$ cat config.mk
export PLATFORM = ihp-sg13g2
export DESIGN_NAME = alu4_acc_seq_flat
export DESIGN_NICKNAME = d
export VERILOG_FILES = /design/src/rtl/alu4_pkg.sv /design/src/rtl/alu4_acc_seq_if.sv /design/src/rtl/alu4_acc_seq_sat_counter.sv /design/src/rtl/alu4_acc_seq.sv /design/src/flat_wrapper.sv
export SDC_FILE = /design/constraint.sdc
export NUM_CORES = 1
export LEC_CHECK = 0
export BUFFER_PORTS_ARGS = -buffer_cell sg13g2_buf_2
export CORE_AREA = 20 20 118 121
export CTS_BUF_LIST = sg13g2_buf_4
export DETAILED_ROUTE_END_ITERATION = 7
export DIE_AREA = 0 0 138 141
export PLACE_DENSITY = 0.44
export SYNTH_ARGS = -nofsm -noshare
export SYNTH_HDL_FRONTEND = slang
export SYNTH_SLANG_ARGS = --single-unit
$ cat constraint.sdc
create_clock -name clk -period 1.15 [get_ports clk]
set_input_delay 0.0575 -clock clk [delete_from_list [all_inputs] [get_ports clk]]
set_output_delay 0.0575 -clock clk [all_outputs]
set_load 0.005 [all_outputs]
$ cat src/rtl/alu4_pkg.sv
// Shared definitions for the alu4 accumulator sequencer: op codes, FSM encodings,
// flag bit positions and the sign-magnitude to two's-complement helper.
package alu4_pkg;

    typedef enum logic [1:0] {
        OP_AND = 2'b00,
        OP_OR  = 2'b01,
        OP_ADD = 2'b10,
        OP_SUB = 2'b11
    } op_e;

    typedef enum logic [1:0] {
        S_IDLE  = 2'b00,
        S_EXEC  = 2'b01,
        S_WRITE = 2'b10,
        S_HOLD  = 2'b11
    } state_e;

    localparam int FLG_C = 2;
    localparam int FLG_Z = 1;
    localparam int FLG_N = 0;

    // A magnitude of 4'b1000 with the sign set maps onto -8 without any special case.
    function automatic logic [3:0] sm_to_tc(input logic neg, input logic [3:0] mag);
        return neg ? (~mag + 4'd1) : mag;
    endfunction

endpackage

$ cat src/rtl/alu4_acc_seq_if.sv
// Command and result handshake bundle of the accumulator sequencer.
interface alu4_acc_seq_if;
    import alu4_pkg::*;

    logic       cmd_valid;
    logic       cmd_ready;
    logic       cmd_load;
    op_e        cmd_op;
    logic [3:0] cmd_operand;
    logic       res_valid;
    logic       res_ready;
    logic [3:0] res_data;
    logic [2:0] res_flags;

    modport master (
        output cmd_valid, cmd_load, cmd_op, cmd_operand, res_ready,
        input  cmd_ready, res_valid, res_data, res_flags
    );

    modport slave (
        input  cmd_valid, cmd_load, cmd_op, cmd_operand, res_ready,
        output cmd_ready, res_valid, res_data, res_flags
    );

endinterface

$ cat src/rtl/alu4_acc_seq_sat_counter.sv
// Saturating event counter; holds at all-ones until cleared.
module sat_counter #(
    parameter int W = 8
) (
    input  logic         clk,
    input  logic         clear,
    input  logic         inc,
    output logic [W-1:0] count
);

    logic [W-1:0] count_reg;

    always_ff @(posedge clk) begin
        if (clear) begin
            count_reg <= '0;
        end else if (inc && (count_reg != {W{1'b1}})) begin
            count_reg <= count_reg + W'(1);
        end
    end

    assign count = count_reg;

endmodule

$ cat src/rtl/alu4_acc_seq.sv
// Accumulator sequencer in front of alu4: takes commands, runs them through the ALU,
// and hands each accumulator result downstream over a valid/ready handshake.
module alu4_acc_seq
    import alu4_pkg::*;
#(
    parameter int CNT_W = 8
) (
    input  logic             clk,
    input  logic             reset,
    alu4_acc_seq_if.slave    bus,
    output logic [3:0]       alu_n1,
    output logic [3:0]       alu_n2,
    output logic [1:0]       alu_op,
    input  logic [3:0]       alu_out,
    input  logic             alu_carryf,
    input  logic             alu_zerof,
    input  logic             alu_negativef,
    output logic [CNT_W-1:0] carry_cnt
);

    state_e     state_reg;
    state_e     state_next;
    logic [3:0] acc_reg;
    logic [3:0] operand_reg;
    logic [2:0] flags_reg;
    op_e        op_reg;
    logic       load_reg;
    logic       carry_inc;

    always_comb begin
        state_next = state_reg;
        case (state_reg)
            S_IDLE:  if (bus.cmd_valid) state_next = bus.cmd_load ? S_WRITE : S_EXEC;
            S_EXEC:  state_next = S_WRITE;
            S_WRITE: state_next = S_HOLD;
            S_HOLD:  if (bus.res_ready) state_next = S_IDLE;
            default: state_next = S_IDLE;
        endcase
    end

    always_ff @(posedge clk) begin
        if (reset) begin
            state_reg   <= S_IDLE;
            acc_reg     <= 4'd0;
            operand_reg <= 4'd0;
            flags_reg   <= 3'b000;
            op_reg      <= OP_AND;
            load_reg    <= 1'b0;
        end else begin
            state_reg <= state_next;
            if ((state_reg == S_IDLE) && bus.cmd_valid) begin
                op_reg      <= bus.cmd_op;
                operand_reg <= bus.cmd_operand;
                load_reg    <= bus.cmd_load;
            end
            if (state_reg == S_WRITE) begin
                if (load_reg) begin
                    acc_reg          <= operand_reg;
                    flags_reg[FLG_C] <= 1'b0;
                    flags_reg[FLG_Z] <= (operand_reg == 4'd0);
                    flags_reg[FLG_N] <= operand_reg[3];
                end else begin
                    acc_reg          <= sm_to_tc(alu_negativef, alu_out);
                    flags_reg[FLG_C] <= alu_carryf;
                    flags_reg[FLG_Z] <= alu_zerof;
                    flags_reg[FLG_N] <= alu_negativef;
                end
            end
        end
    end

    // ALU operands come straight from registers so the ALU sees a full cycle of settle.
    assign alu_n1 = acc_reg;
    assign alu_n2 = operand_reg;
    assign alu_op = op_reg;

    assign bus.cmd_ready = (state_reg == S_IDLE);
    assign bus.res_valid = (state_reg == S_HOLD);
    assign bus.res_data  = acc_reg;
    assign bus.res_flags = flags_reg;

    assign carry_inc = (state_reg == S_WRITE) && !load_reg && alu_carryf;

    sat_counter #(
        .W (CNT_W)
    ) u_carry_cnt (
        .clk   (clk),
        .clear (reset),
        .inc   (carry_inc),
        .count (carry_cnt)
    );

endmodule

$ cat src/flat_wrapper.sv
// flat-port wrapper written by rule: the top's interface ports become plain ports
module alu4_acc_seq_flat import alu4_pkg::*;
#(
    parameter int CNT_W = 8
)
  (clk, reset, alu_n1, alu_n2, alu_op, alu_out, alu_carryf, alu_zerof, alu_negativef, carry_cnt, bus_cmd_valid, bus_cmd_load, bus_cmd_op, bus_cmd_operand, bus_res_ready, bus_cmd_ready, bus_res_valid, bus_res_data, bus_res_flags);
  alu4_acc_seq_if bus_i ();
  input  logic clk;
  input  logic reset;
  output logic [3:0] alu_n1;
  output logic [3:0] alu_n2;
  output logic [1:0] alu_op;
  input  logic [3:0] alu_out;
  input  logic alu_carryf;
  input  logic alu_zerof;
  input  logic alu_negativef;
  output logic [CNT_W-1:0] carry_cnt;
  input wire logic [$bits(bus_i.cmd_valid)-1:0] bus_cmd_valid;
  input wire logic [$bits(bus_i.cmd_load)-1:0] bus_cmd_load;
  input wire logic [$bits(bus_i.cmd_op)-1:0] bus_cmd_op;
  input wire logic [$bits(bus_i.cmd_operand)-1:0] bus_cmd_operand;
  input wire logic [$bits(bus_i.res_ready)-1:0] bus_res_ready;
  output wire logic [$bits(bus_i.cmd_ready)-1:0] bus_cmd_ready;
  output wire logic [$bits(bus_i.res_valid)-1:0] bus_res_valid;
  output wire logic [$bits(bus_i.res_data)-1:0] bus_res_data;
  output wire logic [$bits(bus_i.res_flags)-1:0] bus_res_flags;
  assign bus_i.cmd_valid = bus_cmd_valid;
  assign bus_i.cmd_load = bus_cmd_load;
  assign bus_i.cmd_op = bus_cmd_op;
  assign bus_i.cmd_operand = bus_cmd_operand;
  assign bus_i.res_ready = bus_res_ready;
  assign bus_cmd_ready = bus_i.cmd_ready;
  assign bus_res_valid = bus_i.res_valid;
  assign bus_res_data = bus_i.res_data;
  assign bus_res_flags = bus_i.res_flags;
  alu4_acc_seq #(.CNT_W(CNT_W)) u_core (.clk(clk), .reset(reset), .bus(bus_i), .alu_n1(alu_n1), .alu_n2(alu_n2), .alu_op(alu_op), .alu_out(alu_out), .alu_carryf(alu_carryf), .alu_zerof(alu_zerof), .alu_negativef(alu_negativef), .carry_cnt(carry_cnt));
endmodule
==> results.yml <==
status:
  status: "finished clean"
clock_network:
  cts_root_buf: "buf_4"
  cts_tree: "built"
  htree_levels: 2
  numCtsBuffers: 5
  clock_path_buffers: 2
  clk-insertion-delay-late_ns: 0.19
  cts_hold_buf: 0
  cts_resized: 0
  cts.clk_slew.worst_paths_ns: 0.05
  cts.sinks: 24
  post-cts-setup-buffers: 0
critical_path:
  cp_cell_sequence: "nor2b_2 > buf_1 > and2_1 > nand2_1 > a221oi_1"
  r2r_slack_ns: 0.11
  r2r_cells: 5
  r2r-start: "u_core.state_reg[1]"
  crit_arrival_ns: 1.09
  cp_num_buf_inv: 1
  path_delay_family: "simple AND/OR/NAND/NOR gates"
  reg2reg_to: "u_core.u_carry_cnt.count[5]"
  worstSetupPathType: "register to register"
  startpoint: "u_core.state_reg[1]"
  slowest_delay_ns: 0.23
  required_ns: 1.20
  end_kind: "register"
  slowest_stage: "dfrbpq_1"
  cp_max_fo: 7
  start_kind: "register"
synth:
  synth.distinct_cells: 27
  ys_warn_count: 1
  synth-simple-area-share_pct: 27.6
  ys_seq_area_share_pct: 50.8
  syn_area_per_cell_sq_um: 15.8
  synthXorXnorAreaFrac_pct: 1.88
  synth_compound_area_share_pct: 10.7
  syn_area_sq_mm: 0.00231
  ys_seq_elements: 24
  synth_cells: 146
  synth.area.mux_share_pct: 3.14
  synth_comb_area_leader: "simple AND/OR/NAND/NOR gates"
worst_hold_path:
  hold_class: "input port to register"
  worst_hold_startpoint: "bus_res_ready"
  min_path_cells: 2
  hold_path_end: "u_core.state_reg[1]"
sta:
  drv_slew: 0
  finClkSkew_ns: 0.00176
  relSlewSlack_pct: 90.6
  tns_ns: 0
  grt_setup_unrepaired: "no"
  timing.fmax_ghz: 0.962
  setup_violations: 0
  finalCritPeriodShare_pct: 90.4
  hold_violations: 0
  drv_fanout: 0
  period_minus_slack_ns: 1.04
  tightest_slew_ns: 0.236
global_route:
  antenna_found_initial: 0
  overflow: 0
  grt_pass1_vias: 1231
  grt_pass1_wl_mm: 7.69
  grt_max_degree: 9
  grt_usage_pct: 3.59
detailed_routing:
  via_per_inst: 5.21
  wl_per_cell_um: 22.6
  drt_first_pass_iters: 2
  wl_metal3_mm: 2.25
  first_iter_violations: 34
  wl_metal4_um: 15
  route.detailed.drc: 0
  wl_mm: 4.84
  vias: 1114
  drt-metal2-wl_mm: 2.57
  final_antenna_net_count: 0
placement:
  place_congestion: 0.514
  hpwl_mm: 3.95
  io_buffers: 44
die:
  core_region_area_sq_mm: 0.00958
  die_y_um: 141
  io_pins: 45
  n_tap_cell: 0
  die-width_um: 138
  rows: 26
  dieArea_sq_mm: 0.0195
  start_util_pct: 24.2
run:
  maxCapViolCount: 0
layout:
  nNetsFinal: 234
  antennaDiodeCount: 0
  syn2layout_area_growth_pct: 25.7
  fill_cells: 677
  mostFrequentLayoutCells: "46 x buf_2, 24 x dfrbpq_1, 24 x tiehi"
  layout_commonest_cell: "buf_2"
  drive_above_1_share_pct: 25.7
  largest_register_ffs: 8
power_and_ir_drop:
  leakagePower_nw: 421
  power.density_mw_per_mm2: 602
  vdd_ir_drop_max_mv: 3.93
  total_power_mw: 1.75
==> Yosys cell counts <==
library cell  number  area (sq um)
dfrbpq_1          24          1180
nand2_1           19           138
a21oi_1           13           118
nor3_1            11          99.8
nor2_1            10          72.6
buf_1              8          58.1
nor2b_1            8          72.6
o21ai_1            8          72.6
inv_1              7          38.1
nand2b_1           5          45.4
mux2_1             4          72.6
a221oi_1           3          43.5
and2_1             3          27.2
and3_1             3          38.1
nand3_1            3          27.2
xnor2_1            3          43.5
nand4_1            2          21.8
nor2b_2            2          25.4
nor4_1             2          21.8
a21o_1             1          12.7
buf_2              1          9.07
buf_8              1          23.6
nand2_2            1          10.9
nand3b_1           1          12.7
nor3_2             1          16.3
or2_1              1          9.07
tiehi              1          7.26
==> how the worst max path moves through the flow <==
| stage | endpoint | slack, ns | depth (start not counted) |
|---|---|---|---|
| 2_1_floorplan | u_core.u_carry_cnt.count[7] | 0.25 | 5 |
| 3_5_place_dp | u_core.u_carry_cnt.count[5] | 0.1 | 5 |
| 3_3_place_gp | u_core.u_carry_cnt.count[5] | 0.15 | 5 |
| 4_1_cts | u_core.u_carry_cnt.count[5] | 0.08 | 5 |
| 6_report | u_core.u_carry_cnt.count[5] | 0.11 | 5 |
| 5_1_grt | u_core.u_carry_cnt.count[5] | 0.009 | 5 |
==> cell families after synthesis <==
group,Yosys count
AOI/OAI and AO/OA,25
xor gates and xnor gates,3
and+or+nand+nor,72
other,1
buffers and inverters,17
DFF,24
muxes,4
==> final cells by class <==
class / instances / area (sq um) / share of cell area, %
multi-input cells: 104 / 1000 / 34.4
clock buffers: 5 / 72.6 / 2.50
flip-flops and latches: 24 / 1180 / 40.4
inverters: 7 / 38.1 / 1.31
repair buffers: 50 / 446 / 15.3
tie cells: 24 / 174 / 5.99
==> stage by stage <==
stage | instances | area, sq um | utilization [%] | hold slack [ns] | setup WS, ns
floorplan | 169 | 2480 | - | 0.144 | 0.246
global placement | 209 | 2840 | 29.6 | 0.224 | 0.148
detailed placement | 209 | 2840 | 29.6 | 0.222 | 0.0981
CTS | 214 | 2910 | 30.4 | 0.0116 | 0.0792
global route | 214 | 2910 | 30.4 | 0.0140 | 0.00889
finish | 214 | 2910 | 30.4 | 0.0236 | 0.110
==> per-layer routing <==
metal	global-route usage [%]	vias up	share of wire, %
Metal2	8.85	487	53
Metal3	5.90	4	46
Metal1	-	623	-
Metal5	0	-	0
Metal4	0	0	0.31
==> report_power, final <==
part	internal, mW	switching [mW]	total [mW]
logic	0.0922	0.102	0.194
registers	1.19	0.0264	1.22
clock network	0.161	0.179	0.340
total	1.44	0.308	1.75
Note: power is estimated with default switching activity, not from simulation.
